===== config.mk =====
export PLATFORM = asap7
export DESIGN_NAME = display_mux
export DESIGN_NICKNAME = d
export VERILOG_FILES = /design/src/rtl/display_mux.sv
export SDC_FILE = /design/constraint.sdc
export NUM_CORES = 1
export LEC_CHECK = 0
export ABC_AREA = 1
export BUFFER_PORTS_ARGS = -buffer_cell BUFx4_ASAP7_75t_R
export CORE_ASPECT_RATIO = 2
export CORE_MARGIN = 2
export CORE_UTILIZATION = 55
export CORNER = WC
export DETAILED_ROUTE_END_ITERATION = 7
export PLACE_DENSITY_LB_ADDON = 0.08
export RECOVER_POWER = 100
export SLEW_MARGIN = 15
export SYNTH_ARGS = -nofsm -noshare
export SYNTH_HDL_FRONTEND = slang
export SYNTH_SLANG_ARGS = --single-unit

===== constraint.sdc =====
# times in ps, capacitances in fF
create_clock -name clock -period 1050 [get_ports clock]
set_input_delay 52.5 -clock clock [delete_from_list [all_inputs] [get_ports clock]]
set_output_delay 52.5 -clock clock [all_outputs]
set_load 5 [all_outputs]

===== src/rtl/display_mux.sv =====
// Eight-digit multiplexed seven-segment driver with a shadow/live frame buffer and calculator status FSM.
// Optional LEADING_ZERO_BLANK_EN blanks leading zero digits at commit time.
module display_mux #(
  parameter int unsigned REFRESH_DIV = 50000
) (
  input  logic       clock,
  input  logic       reset,
  input  logic [1:0] status,
  input  logic [3:0] data,
  input  logic [3:0] pos,
  output logic [7:0] an,
  output logic [6:0] seg,
  output logic       frame_done
);

  typedef enum logic [1:0] {
    IDLE    = 2'd0,
    CAPTURE = 2'd1,
    SHOW    = 2'd2,
    ERROR   = 2'd3
  } state_t;

  localparam int unsigned CW = (REFRESH_DIV > 1) ? $clog2(REFRESH_DIV) : 1;

  state_t        state, state_d;
  logic          commit, wr_en, wrap;
  logic [CW-1:0] refresh_cnt;
  logic [2:0]    scan_idx;
  logic          scan_en;
  logic [3:0]    shadow [8];
  logic [3:0]    live   [8];
  logic [3:0]    live_d [8];
  logic [3:0]    cur;
  logic [7:0]    an_d;
  logic [6:0]    seg_d;

  function automatic logic [6:0] decode(input logic [3:0] v);
    case (v)
      4'd0:    decode = 7'b1000000;
      4'd1:    decode = 7'b1111001;
      4'd2:    decode = 7'b0100100;
      4'd3:    decode = 7'b0110000;
      4'd4:    decode = 7'b0011001;
      4'd5:    decode = 7'b0010010;
      4'd6:    decode = 7'b0000010;
      4'd7:    decode = 7'b1111000;
      4'd8:    decode = 7'b0000000;
      4'd9:    decode = 7'b0010000;
      default: decode = 7'b0111111;
    endcase
  endfunction

  always_comb begin
    state_d = state;
    commit  = 1'b0;
    wr_en   = 1'b0;
    if (status == 2'b00) begin
      state_d = ERROR;
    end else begin
      case (state)
        IDLE, SHOW: begin
          // The entering cycle already carries digit 0, so it is written too.
          if (status == 2'b01 && pos == 4'd0) begin
            state_d = CAPTURE;
            wr_en   = 1'b1;
          end
        end
        CAPTURE: begin
          if (status == 2'b01) begin
            wr_en = 1'b1;
          end else if (status == 2'b10) begin
            state_d = SHOW;
            commit  = 1'b1;
          end
        end
        default: state_d = ERROR;
      endcase
    end
  end

  always_ff @(posedge clock or posedge reset) begin
    if (reset) state <= IDLE;
    else       state <= state_d;
  end

  assign wrap = (refresh_cnt == CW'(REFRESH_DIV - 1));

  // The first wrap only enables scanning so the first lit digit is digit 0.
  always_ff @(posedge clock or posedge reset) begin
    if (reset) begin
      refresh_cnt <= '0;
      scan_idx    <= '0;
      scan_en     <= 1'b0;
    end else begin
      refresh_cnt <= wrap ? '0 : refresh_cnt + 1'b1;
      if (wrap) begin
        if (!scan_en) scan_en  <= 1'b1;
        else          scan_idx <= scan_idx + 1'b1;
      end
    end
  end

  always_comb begin
    for (int unsigned i = 0; i < 8; i++) live_d[i] = commit ? shadow[i] : live[i];
  end

  always_ff @(posedge clock or posedge reset) begin
    if (reset) begin
      for (int unsigned i = 0; i < 8; i++) begin
        shadow[i] <= '0;
        live[i]   <= '0;
      end
    end else begin
      if (wr_en && !pos[3]) shadow[pos[2:0]] <= data;
      for (int unsigned i = 0; i < 8; i++) live[i] <= live_d[i];
    end
  end

`ifdef LEADING_ZERO_BLANK_EN
  logic [7:0] blank, blank_d, lz;
  logic       seen;

  always_comb begin
    seen  = 1'b0;
    lz    = '0;
    for (int unsigned i = 7; i > 0; i--) begin
      if (shadow[i] != 4'd0) seen = 1'b1;
      lz[i] = !seen;
    end
    blank_d = commit ? lz : blank;
  end

  always_ff @(posedge clock or posedge reset) begin
    if (reset) blank <= 8'hFE;
    else       blank <= blank_d;
  end
`endif

  // Use next-cycle state and digits so a commit or error shows from its own edge.
  always_comb begin
    cur   = live_d[scan_idx];
    an_d  = scan_en ? ~(8'b1 << scan_idx) : '1;
    seg_d = '1;
    if (scan_en) begin
      if (state_d == ERROR) begin
        case (scan_idx)
          3'd0:    seg_d = 7'b0100011;
          3'd1:    seg_d = 7'b0101111;
          3'd2:    seg_d = 7'b0101111;
          3'd3:    seg_d = 7'b0000110;
          default: seg_d = '1;
        endcase
      end else begin
`ifdef LEADING_ZERO_BLANK_EN
        seg_d = blank_d[scan_idx] ? '1 : decode(cur);
`else
        seg_d = decode(cur);
`endif
      end
    end
  end

  always_ff @(posedge clock or posedge reset) begin
    if (reset) begin
      an         <= '1;
      seg        <= '1;
      frame_done <= 1'b0;
    end else begin
      an         <= an_d;
      seg        <= seg_d;
      frame_done <= commit;
    end
  end

endmodule


After elaboration in Yosys (flattened, before gate mapping)
Memory sizes are Yosys's and may differ from the RTL's.
Index checks and enable logic that the tools add are counted.
W data, S select, Z words.
Storage, ports and cells
  output and inout port bits: 16
  memory bits (read-only): 112
  input bits: 12
  flip-flop bits (word level): 102
  memories: 1
Cells by class
  add/sub/neg operators: 2
  multiplexer cells: 32
  shift-type cells: 1
  equal/unequal tests: 9
  bitwise operators: 3
  reduce and logical (&&, ||, !) cells: 11
  $lt $le $gt $ge: 3
Memory list
  (no name shown): words 16, bits a word 7, rd ports 1, clocked after Yosys merged registers in 0, write ports 0, RTL line 38  | case (v)
Operator list (number)
  $mux W4: 11
  $bwmux W32: 1
  $pmux W7 S3: 1
  $add A16 B1 Y16 const B: 1
  $eq A16 B16 Y1 const B: 1
  $mux W16: 1
  $mux W7: 2
  $bmux W4 S3: 1
  $demux W4 S3: 1
  $ge A4 B4 Y1 const B: 2
  $mux W2: 4
  $mux W8: 1
  $not A3 Y4: 2
  $not A8 Y8: 1
  $shl A1 B3 Y8 const A: 1
  $mux W1: 7
  $eq A2 B2 Y1 const B: 3
  $eq A3 B2 Y1 const B: 2
  $eq A2 B1 Y1 const B: 2
  $logic_not A2 Y1: 2
  $logic_not A4 Y1: 1
  $lt A4 B1 Y1 const B: 1
  $pmux W2 S2: 1
  $reduce_or A2 Y1: 2
  other kinds (7): 9

Logic depth before layout (Yosys ltp)
Gate-level depths: netlist of run 1.
An unclocked memory read counts as a cell.
  word-level depth: 12
  mapped depth: 13
  gate-level depth less buffers: 12

Least setup slack after synthesis of run 1
OpenSTA, ideal clock, no wires.
  path type: flip-flop to flip-flop
  from: register state[1]
  to: register seg[4]
  slack: 496.6 ps
  setup time: 37.5 ps
  data arrival time: 516.0 ps
  clock period less this slack: 553.4 ps
  cell stages (with the launch flop): 12
  cells stage by stage: DFFASRHQNx1 NAND2x2 BUFx4f BUFx4f OAI21x1 AOI21x1 NOR2x1 NAND3x1 NAND2x1 AOI21x1 NOR2x1 OAI21x1
Between the ends
  longest elaborated chain between the ends: 10
  elaborated cells between the ends (all ways): 26
  those cells by class: eq/ne (3); mux (20); reduce/logical (2); memory (1)
RTL lines
  start: declaration: RTL line 25  | state_t state, state_d;
  start signal: assignment: RTL line 83  | else state <= state_d;
  $eq A2 B1 Y1: RTL line 60  | case (state)
  $mux W1: RTL line 60
  $mux W1: RTL line 57  | if (status == 2'b00) begin
  $mux W4: RTL line 104  | for (int unsigned i = 0; i < 8; i++) live_d[i] = commit ? shadow[i] : live[i];
  $bmux W4 S3: RTL line 141  | cur = live_d[scan_idx];
  $mux W4 (not written as such) (2 in series): RTL line 141
  $mem_v2 Z16 W7
  $mux W7 (*): RTL line 145  | if (state_d == ERROR) begin
  $mux W7 (*): RTL line 144  | if (scan_en) begin
  named net seg_d[4]: RTL line 35  | logic [6:0] seg_d;
  end signal: assignment: RTL line 170  | seg <= seg_d;
  end: declaration: RTL line 12  | output logic [6:0] seg,
The timed path passes the listed nets; every way through them passes the cells marked *. The select of a mux whose other input is x is not followed.
A chain may end at the register's enable or synchronous reset.

==> impl_metrics.json, run 1 <==
{
  "dr.pass1.iters": 3,
  "async_reset_ff_share_pct": 100,
  "failed_checks": "capacitance limit, slew limit",
  "max_freq_ghz": 1.28,
  "design.core.area_sq_um": 154,
  "worstPathArrival_ps": 848,
  "cts_sinks": 102,
  "std_cell_rows": 65,
  "rr_endpoint": "seg[4]",
  "tightest_slew_ps": 847,
  "synth.distinct_cells": 29,
  "fin_skew_ps": 8.02,
  "dr_wl_m3_microns": 995,
  "vias_per_cell": 6.29,
  "post_drt_wl_per_cell_microns": 1.84,
  "hold_violations": 0,
  "dp_hpwl_microns": 1330,
  "grt_pass1_vias": 5414,
  "die_y_microns": 21.8,
  "area_growth_pct": 13.4,
  "diodes": 0,
  "setup_violations": 0,
  "tns_ps": 0,
  "drive_above_1_share_pct": 10.6,
  "p_leak_nw": 947,
  "drc_errors": 0,
  "yosysWarnings": 1,
  "drv_cap": 1,
  "maxSlewViolCount": 111,
  "grt_use_m3_pct": 18.0,
  "cts_setup_buffers": 0,
  "drt-initial-drc-count": 102,
  "cts_tree": "built",
  "fin_crit_ps": 783,
  "synth_area_sq_um": 86.8,
  "stdcell_area_sq_um": 98.4,
  "stdcell_count": 892,
  "clk_path_buf_depth": 2,
  "drt_wl_total_microns": 1640,
  "ir_drop_uv": 594,
  "start_kind": "flop",
  "busiest_layer": "M3",
  "grt_use_m4_pct": 1.54,
  "grt_pass1_wl_microns": 2690,
  "outcome": "complete, but fails checks",
  "r2r_slack_ps": 267,
  "whs_endpoint": "shadow[28]",
  "vias": 5608,
  "holdBufCountCts": 6,
  "rr_worst_depth": 11,
  "cts_root_buf": "BUFx4",
  "avgSynthCellArea_sq_um": 0.139,
  "hp-class": "input pin to flop",
  "required_ps": 1115,
  "gp_congestion": 0.557,
  "initial_core_util_pct": 56.2,
  "fin_nets": 769,
  "fp.dieW_microns": 12.9,
  "numCtsBuffers": 9,
  "cts_resized": 0,
  "powerDensity_nw_per_um2": 1250,
  "min_path_cells": 3,
  "r2r-start": "state[0]",
  "postPlaceCellArea_sq_um": 96.5,
  "dp_cells": 868,
  "postRouteAntennaNets": 0,
  "totalPowerFinal_mw": 0.123,
  "m4WireLength_microns": 87,
  "clkLatencyLatePin_ps": 98,
  "path_class": "flop to flop",
  "max_stage_delay_ps": 183,
  "min_from": "data[0]",
  "grt_start_max_net_pins": 59,
  "ys_seq_area_share_pct": 44.6,
  "relSlewSlack_pct": -165,
  "worstSetupEndpointType": "flop",
  "wl_m2_microns": 507,
  "path_cells": "INVx1 > NAND2x2 > NOR2x1 > INVx1 > OAI21x1 > AOI21x1 > NAND3x1 > NAND2x1 > AOI21x1 > NOR2x1 > OAI21x1",
  "synth-seq-cells": 102,
  "track_usage_pct": 7.41,
  "synth_top_flop_cell": "DFFASRHQNx1",
  "finalCritPeriodShare_pct": 74.6,
  "cpMaxStageDelayCell": "NOR2x1",
  "path_clk_slew_ps": 44,
  "htree_levels": 3,
  "grtUsagem2_pct": 13.3,
  "die-area_sq_um": 280,
  "gr-total-overflow": 0,
  "rsz0062_at_grt": "false",
  "synthCells": 624,
  "numPortBuffers": 27,
  "n_fill_cell": 879,
  "worstPathMaxFanout": 28,
  "pin_count": 28
}
cell families (layout without fill, tap and decap cells):
kind of cell,count (synthesis),after routing,share of synthesized area [%]
other,1,102,0.0504
XOR/XNOR,10,10,1.85
flip-flops,102,102,44.6
AO/OA/AOI/OAI,176,176,22.7
AND/OR/NAND/NOR,201,201,23.0
buffers and inverters,134,171,7.76
routing by layer:
layer  up-vias  share of wire [%]
M7           -                  0
M6           0                  0
M5           0                3.3
M4          37                5.3
M3         230                 61
M2        3185                 31
M1        2156                  -
synthesized netlist by cell type, drive strengths merged, types with 9 or more instances:
cell | n | share of area (%)
OR3 | 13 | 1.3
NAND3 | 21 | 3.9
DFFASRHQN | 102 | 45
OAI21 | 102 | 14
AOI21 | 40 | 5.4
NOR2 | 58 | 6.1
INV | 116 | 5.9
BUF | 18 | 1.8
AO21 | 29 | 2.9
XOR2 | 10 | 1.8
AND3 | 17 | 1.7
AND2 | 9 | 0.91
NAND2 | 69 | 7.1
how the worst max path moves through the flow:
stage	startpoint	endpoint	slack [ps]
3_3_place_gp	status[0]	seg[4]	332
5_1_grt	state[0]	seg[4]	221
2_1_floorplan	reset	an[0]	337
4_1_cts	state[1]	seg[0]	354
3_5_place_dp	status[0]	seg[1]	316
6_report	state[0]	seg[4]	267
layout make-up:
class | count | area (sq um) | share of cell area (%)
clock buffer | 11 | 1.17 | 1.19
tap | 130 | 3.79 | 3.85
inverter | 116 | 5.09 | 5.17
clock inverter | 5 | 0.408 | 0.415
sequential | 102 | 38.7 | 39.3
timing repair buffer | 39 | 3.65 | 3.70
tie | 102 | 4.46 | 4.53
multi-input combinational | 387 | 41.2 | 41.9
worst max-delay path: cells and delay by family (launching register included):
family                 cells  cell delay (ps)
AND/OR/NAND/NOR            5              312
buffers and inverters      2              161
AO/OA/AOI/OAI              4              149
flip-flops                 1              119
placed cells by master (no fill, tap or decap), drive strengths merged, types with 2 or more instances in the layout:
cell         n
AND2         9
AND3        17
AND4         2
AO21        29
AOI21       40
AOI22        2
BUF         50
DFFASRHQN  102
INV        121
NAND2       69
NAND3       21
NOR2        58
NOR3         6
OA21         2
OAI21      102
OR3         13
OR4          3
TIEHI      102
XOR2        10
registers in the layout, indices dropped and copies added (netlist names):
signal / cells
scan_idx: 3
refresh_cnt: 16
shadow: 32
seg: 7
live: 32
state: 2
an: 8
frame_done: 1
scan_en: 1
through the flow:
step	hold WS (ps)	worst slack, ps	util [%]
global placement	81.7	332	62.5
floorplan	45.1	337	-
global route	11.4	221	63.7
detailed placement	83.3	316	62.5
CTS	4.97	354	63.8
finish	19.2	267	63.7
power breakdown:
part           switching, mW  internal (mW)  leakage (nW)  total, mW
Sequential          0.000432         0.0612           234     0.0619
Clock                 0.0297         0.0171          25.5     0.0469
Combinational         0.0100        0.00326           688     0.0140
No activity file was read; power rests on OpenSTA's default activity.
==> run 2: changes to the inputs <==
--- a/config.mk
+++ b/config.mk
@@ -5,7 +5,7 @@
 export SDC_FILE = /design/constraint.sdc
 export NUM_CORES = 1
 export LEC_CHECK = 0
-export ABC_AREA = 1
+export ABC_AREA = 0
 export BUFFER_PORTS_ARGS = -buffer_cell BUFx4_ASAP7_75t_R
 export CORE_ASPECT_RATIO = 2
 export CORE_MARGIN = 2
==> constraint.sdc (replaced) <==
# times in ps, capacitances in fF
create_clock -name clock -period 690 [get_ports clock]
set_input_delay 34.5 -clock clock [delete_from_list [all_inputs] [get_ports clock]]
set_output_delay 34.5 -clock clock [all_outputs]
set_load 5 [all_outputs]
==> run 2 against run 1 <==
The run ends with slew limit unresolved. Synthesized cell count down 24%. Power increased by 65%. Register-to-register slack lost 220 ps. Final cell count decreased by 19%. Die area is 11% lower. Hold slack got worse by 11 ps. Combinational power grew 12%. Critical endpoint is now seg[0].
==> impl_metrics.json, run 2 <==
{
  "fin_nets": 613,
  "yosys-top-cells-area": "DFFASRHQNx1 (52%), OA21x2 (6.8%), NAND2x1 (5.3%)",
  "rr_endpoint": "seg[0]",
  "initial_core_util_pct": 56.2,
  "setup_violations": 0,
  "ir_drop_uv": 999,
  "fin_crit_ps": 644,
  "required_ps": 760,
  "whs_endpoint": "shadow[7]",
  "p_leak_nw": 881,
  "holdWs_ps": 7.82,
  "start_kind": "flop",
  "tightest_slew_ps": 661,
  "cts_root_buf": "BUFx4",
  "relSlewSlack_pct": -107,
  "die_y_microns": 20.4,
  "avgSynthCellArea_sq_um": 0.155,
  "yosysWarnings": 1,
  "track_usage_pct": 6.65,
  "synth.most_common_cell": "DFFASRHQNx1",
  "tns_ps": 0,
  "drc_errors": 0,
  "hp-class": "input pin to flop",
  "vias": 4831,
  "synth-seq-cells": 102,
  "worstPathArrival_ps": 714,
  "grt_pass1_wl_microns": 2170,
  "outcome": "complete, but fails checks",
  "diodes": 0,
  "stdcell_area_sq_um": 85.4,
  "path_class": "flop to flop",
  "design.core.area_sq_um": 131,
  "synth_comb_area_leader": "simple AND/OR/NAND/NOR gates",
  "hold_violations": 0,
  "final_cell_mix": "DFFASRHQNx1 (102), TIEHIx1 (102), INVx1 (59)",
  "yosys-top-cells-count": "DFFASRHQNx1 (102), INVx1 (60), OA21x2 (49)",
  "numCtsBuffers": 9,
  "ys_seq_area_share_pct": 52.4,
  "clkLatencyLatePin_ps": 100,
  "min_path_cells": 3,
  "top_regs": "live x32, shadow x32, refresh_cnt x16",
  "worstSetupEndpointType": "flop",
  "async_reset_ff_share_pct": 100,
  "fin_skew_ps": 9.27,
  "synth_top_area_share_pct": 52.4,
  "maxSlewViolCount": 47,
  "std_cell_rows": 60,
  "postPlaceCellArea_sq_um": 83.0,
  "n_fill_cell": 704,
  "fp.dieW_microns": 12.2,
  "grt_pass1_vias": 4393,
  "min_from": "data[3]",
  "gp_congestion": 0.577,
  "post_drt_wl_per_cell_microns": 1.84,
  "synth-simple-area-share_pct": 19.9,
  "synth.distinct_cells": 33,
  "synth-adder-area-share_pct": 0,
  "final_core_util_pct": 65.1,
  "worstPathMaxFanout": 33,
  "finalCritPeriodShare_pct": 93.3,
  "area_growth_pct": 15.7,
  "rr_worst_depth": 9,
  "postRouteAntennaNets": 0,
  "drive_above_1_share_pct": 26.9,
  "numPortBuffers": 27,
  "synth_top_flop_cell": "DFFASRHQNx1",
  "cts_sinks": 102,
  "synth-xor-area-share_pct": 2.61,
  "path_clk_slew_ps": 51,
  "vias_per_cell": 6.65,
  "drt_wl_total_microns": 1340,
  "grt_start_max_net_pins": 47,
  "clk_path_buf_depth": 2,
  "dr.pass1.iters": 4,
  "failed_checks": "slew limit",
  "totalPowerFinal_mw": 0.203,
  "pin_count": 28,
  "powerDensity_nw_per_um2": 2370,
  "max_freq_ghz": 1.55,
  "dp_hpwl_microns": 1000,
  "gr-total-overflow": 0,
  "synth_compound_area_share_pct": 18.4,
  "drv_cap": 0,
  "htree_levels": 3,
  "synth_area_leader_cell": "DFFASRHQNx1",
  "r2r-start": "state[1]",
  "synthCells": 475,
  "r2r_slack_ps": 46,
  "drt-initial-drc-count": 244,
  "cts_tree": "built",
  "cts_setup_buffers": 0,
  "rsz0062_at_grt": "false",
  "synth_area_sq_um": 73.8,
  "cts_resized": 0,
  "die-area_sq_um": 248
}
==> run 2: area by class of cell <==
cell class / count / area (sq um) / share of cell area [%]
Multi-Input combinational cell: 281 / 30.2 / 35.3
Clock inverter: 6 / 0.744 / 0.871
Timing Repair Buffer: 44 / 4.01 / 4.70
Clock buffer: 10 / 1.12 / 1.31
Sequential cell: 102 / 38.7 / 45.3
Tap cell: 120 / 3.50 / 4.10
Inverter: 61 / 2.70 / 3.16
Tie cell: 102 / 4.46 / 5.23
==> run 2: through the flow <==
stage | setup slack, ps | std cells
final | 46.0 | 726
after global routing | 29.4 | 726
after CTS | 57.0 | 725
after detailed placement | 71.5 | 703
after global placement | 79.2 | 703
after floorplan | 91.4 | 576
==> run 2: how the worst max path moves through the flow <==
stage              startpoint               to  slack [ps]  cells after the start
2_1_floorplan  refresh_cnt[0]  refresh_cnt[15]          91                      8
3_3_place_gp   refresh_cnt[0]  refresh_cnt[15]          79                      8
3_5_place_dp         state[1]           seg[0]          71                      9
4_1_cts              state[1]           seg[0]          57                      9
5_1_grt              state[1]           seg[0]          29                      9
6_report             state[1]           seg[0]          46                      9
==> run 2: critical path, stage by stage (launching register included) <==
cell and delay, ps:
DFFASRHQNx1 104, INVx1 69, OR4x1 50, INVx2 60, OA211x2 77, OR5x1 84
NAND2x1 39, AND2x2 47, AND4x1 47, OR3x1 26
==> run 2: what timing repair did <==
item / 4_1_cts / 5_1_grt
hold endpoints to repair: 62 / 6
setup endpoints to repair: 0 / 0
hold buffers: 6 / 1
==> run 2: logic make-up after synthesis <==
family / Yosys count
AO/OA/AOI/OAI: 116
flip-flops: 102
XOR/XNOR: 12
AND/OR/NAND/NOR: 153
other: 1
buffers and inverters: 91
==> run 2: metal layers <==
metal | global-route usage [%] | vias up | wire length, microns
M1 | - | 1805 | -
M2 | 13.6 | 2767 | 454
M3 | 15.2 | 226 | 766
M4 | 1.50 | 33 | 86
M5 | 1.76 | 0 | 29
M6 | 0 | 0 | 0
M7 | 0 | - | 0
==> run 2: where the power goes <==
group / switching [mW] / internal [mW]
combinational: 0.0105 / 0.00464
sequential: 0.000374 / 0.107
clock: 0.0501 / 0.0291
total: 0.0610 / 0.141
==> run 3: changes to the inputs <==
--- a/config.mk
+++ b/config.mk
@@ -12,7 +12,7 @@
 export CORE_UTILIZATION = 55
 export CORNER = WC
 export DETAILED_ROUTE_END_ITERATION = 7
-export PLACE_DENSITY_LB_ADDON = 0.08
+export PLACE_DENSITY = 0.78
 export RECOVER_POWER = 100
 export SLEW_MARGIN = 15
 export SYNTH_ARGS = -nofsm -noshare
==> run 3 against run 2 <==
The flow finishes with violations (capacitance limit, slew limit). Sequential power about the same. Register-to-register slack got worse by 5 ps. Design area down 0.34%. Clock skew is 1.6 ps lower. Final cell count decreased by 0.55%. Maximum frequency is 0.76% lower. Global-route usage decreased by 0.13 points. Largest cell class unchanged. Sequential share of layout area grew 0.16 points. Sequential cell count unchanged.
==> impl_metrics.json, run 3 (synthesis results as in run 2) <==
{
  "drive_above_1_share_pct": 26.4,
  "drv_cap": 1,
  "grt_use_m4_pct": 1.53,
  "vias": 4771,
  "fin_crit_ps": 649,
  "relSlewSlack_pct": -184,
  "postPlaceCellArea_sq_um": 83.0,
  "numPortBuffers": 27,
  "cts_setup_buffers": 0,
  "fp.dieW_microns": 12.2,
  "finalCritPeriodShare_pct": 94.0,
  "critPathLaunch": "state[1]",
  "numCtsBuffers": 9,
  "whs_endpoint": "state[1]",
  "design.core.area_sq_um": 131,
  "std_cell_rows": 60,
  "postRouteAntennaNets": 0,
  "cpMaxStageDelayCell": "BUFx2",
  "fin_skew_ps": 7.68,
  "dr.pass1.iters": 4,
  "min_path_cells": 3,
  "dp_cells": 702,
  "worstSetupEndpointType": "flop",
  "initial_core_util_pct": 56.2,
  "setup_ws_ps": 41.1,
  "drc_errors": 0,
  "tns_ps": 0,
  "drt_wl_total_microns": 1330,
  "r2r-start": "state[1]",
  "max_freq_ghz": 1.54,
  "wl_m2_microns": 435,
  "dp_slack_ps": 53.8,
  "post_drt_wl_per_cell_microns": 1.85,
  "final_core_util_pct": 64.8,
  "diodes": 0,
  "maxSlewViolCount": 66,
  "stdcell_area_sq_um": 85.1,
  "final_cell_mix": "DFFASRHQNx1 (102), TIEHIx1 (102), INVx1 (59)",
  "stdcell_count": 722,
  "dp_hpwl_microns": 991,
  "required_ps": 759,
  "path_class": "flop to flop",
  "drt-initial-drc-count": 160,
  "rr_endpoint": "seg[0]",
  "setup_violations": 0,
  "clk_path_buf_depth": 2,
  "path_cells": "INVx1 > OR4x1 > BUFx2 > AO211x2 > AND4x1 > AO22x2 > AND2x2 > AND4x1 > OR3x1",
  "p_leak_nw": 876,
  "die-area_sq_um": 248,
  "gr-total-overflow": 0,
  "cts_tree": "built",
  "rsz0062_at_grt": "false",
  "tightest_slew_ps": 909,
  "area_growth_pct": 15.3,
  "worstPathArrival_ps": 718,
  "fin_nets": 610,
  "grtUsagem2_pct": 13.2,
  "vias_per_cell": 6.61,
  "start_kind": "flop",
  "max_stage_delay_ps": 112,
  "htree_levels": 3,
  "hp-class": "input pin to flop",
  "worstPathMaxFanout": 28,
  "cts_root_buf": "BUFx4",
  "gp_congestion": 0.557,
  "clkLatencyLatePin_ps": 96,
  "r2r_slack_ps": 41,
  "powerDensity_nw_per_um2": 2360,
  "cts_sinks": 102,
  "path_clk_slew_ps": 40,
  "pin_count": 28,
  "outcome": "complete, but fails checks",
  "busiest_layer": "M3",
  "dr_wl_m3_microns": 758,
  "die_y_microns": 20.4,
  "grt_pass1_wl_microns": 2120,
  "hold_violations": 0,
  "track_usage_pct": 6.52,
  "rr_worst_depth": 9,
  "m4WireLength_microns": 104,
  "top_regs": "live x32, shadow x32, refresh_cnt x16",
  "grt_pass1_vias": 4345,
  "failed_checks": "capacitance limit, slew limit",
  "cp_common_cell": "AND4x1",
  "min_from": "status[0]",
  "n_fill_cell": 664,
  "grt_use_m3_pct": 14.8,
  "ir_drop_uv": 790,
  "grt_start_max_net_pins": 66
}
## run 3: critical path: cells and delay by family (launching register included)
family	cells	cell delay [ps]
AOI/OAI and AO/OA	2	123
buffers and inverters	2	180
DFF	1	100
and+or+nand+nor	5	209
## run 3: final cells by class
class	count	area, sq um	area share, %
Tie cell	102	4.46	5.24
Tap cell	120	3.50	4.11
Multi-Input combinational cell	281	30.2	35.5
Timing Repair Buffer	41	3.78	4.44
Sequential cell	102	38.7	45.4
Clock inverter	2	0.160	0.188
Inverter	61	2.70	3.17
Clock buffer	13	1.65	1.94
## run 3: how the worst max path moves through the flow
stage                      end  depth (start not counted)
2_1_floorplan  refresh_cnt[15]                          8
5_1_grt                 seg[3]                          9
3_3_place_gp            seg[0]                          9
6_report                seg[0]                          9
3_5_place_dp            seg[0]                          9
4_1_cts                 seg[0]                          9
## run 3: through the flow
step | total power, mW | hold slack (ps)
floorplan | 0.123 | 49.3
global placement | 0.126 | 80.0
detailed placement | 0.126 | 81.4
CTS | 0.202 | 4.07
global route | 0.207 | 3.71
finish | 0.201 | 7.84
## run 3: what timing repair did
action | 4_1_cts | 5_1_grt
hold buffers | 5 | 0
resized for setup | 0 | 0
hold endpoints to repair | 33 | 0
endpoints found under the setup margin | 0 | 0
## run 3: routing by layer
layer / vias up / share of wire, %
M1: 1798 / -
M3: 280 / 57
M5: 0 / 2.5
M4: 30 / 7.8
M7: - / 0
M2: 2663 / 33
M6: 0 / 0
## run 3: power by group
group | total (mW) | internal, mW | switching (mW)
logic | 0.0155 | 0.00446 | 0.0104
registers | 0.108 | 0.107 | 0.000345
clock network | 0.0777 | 0.0357 | 0.0420
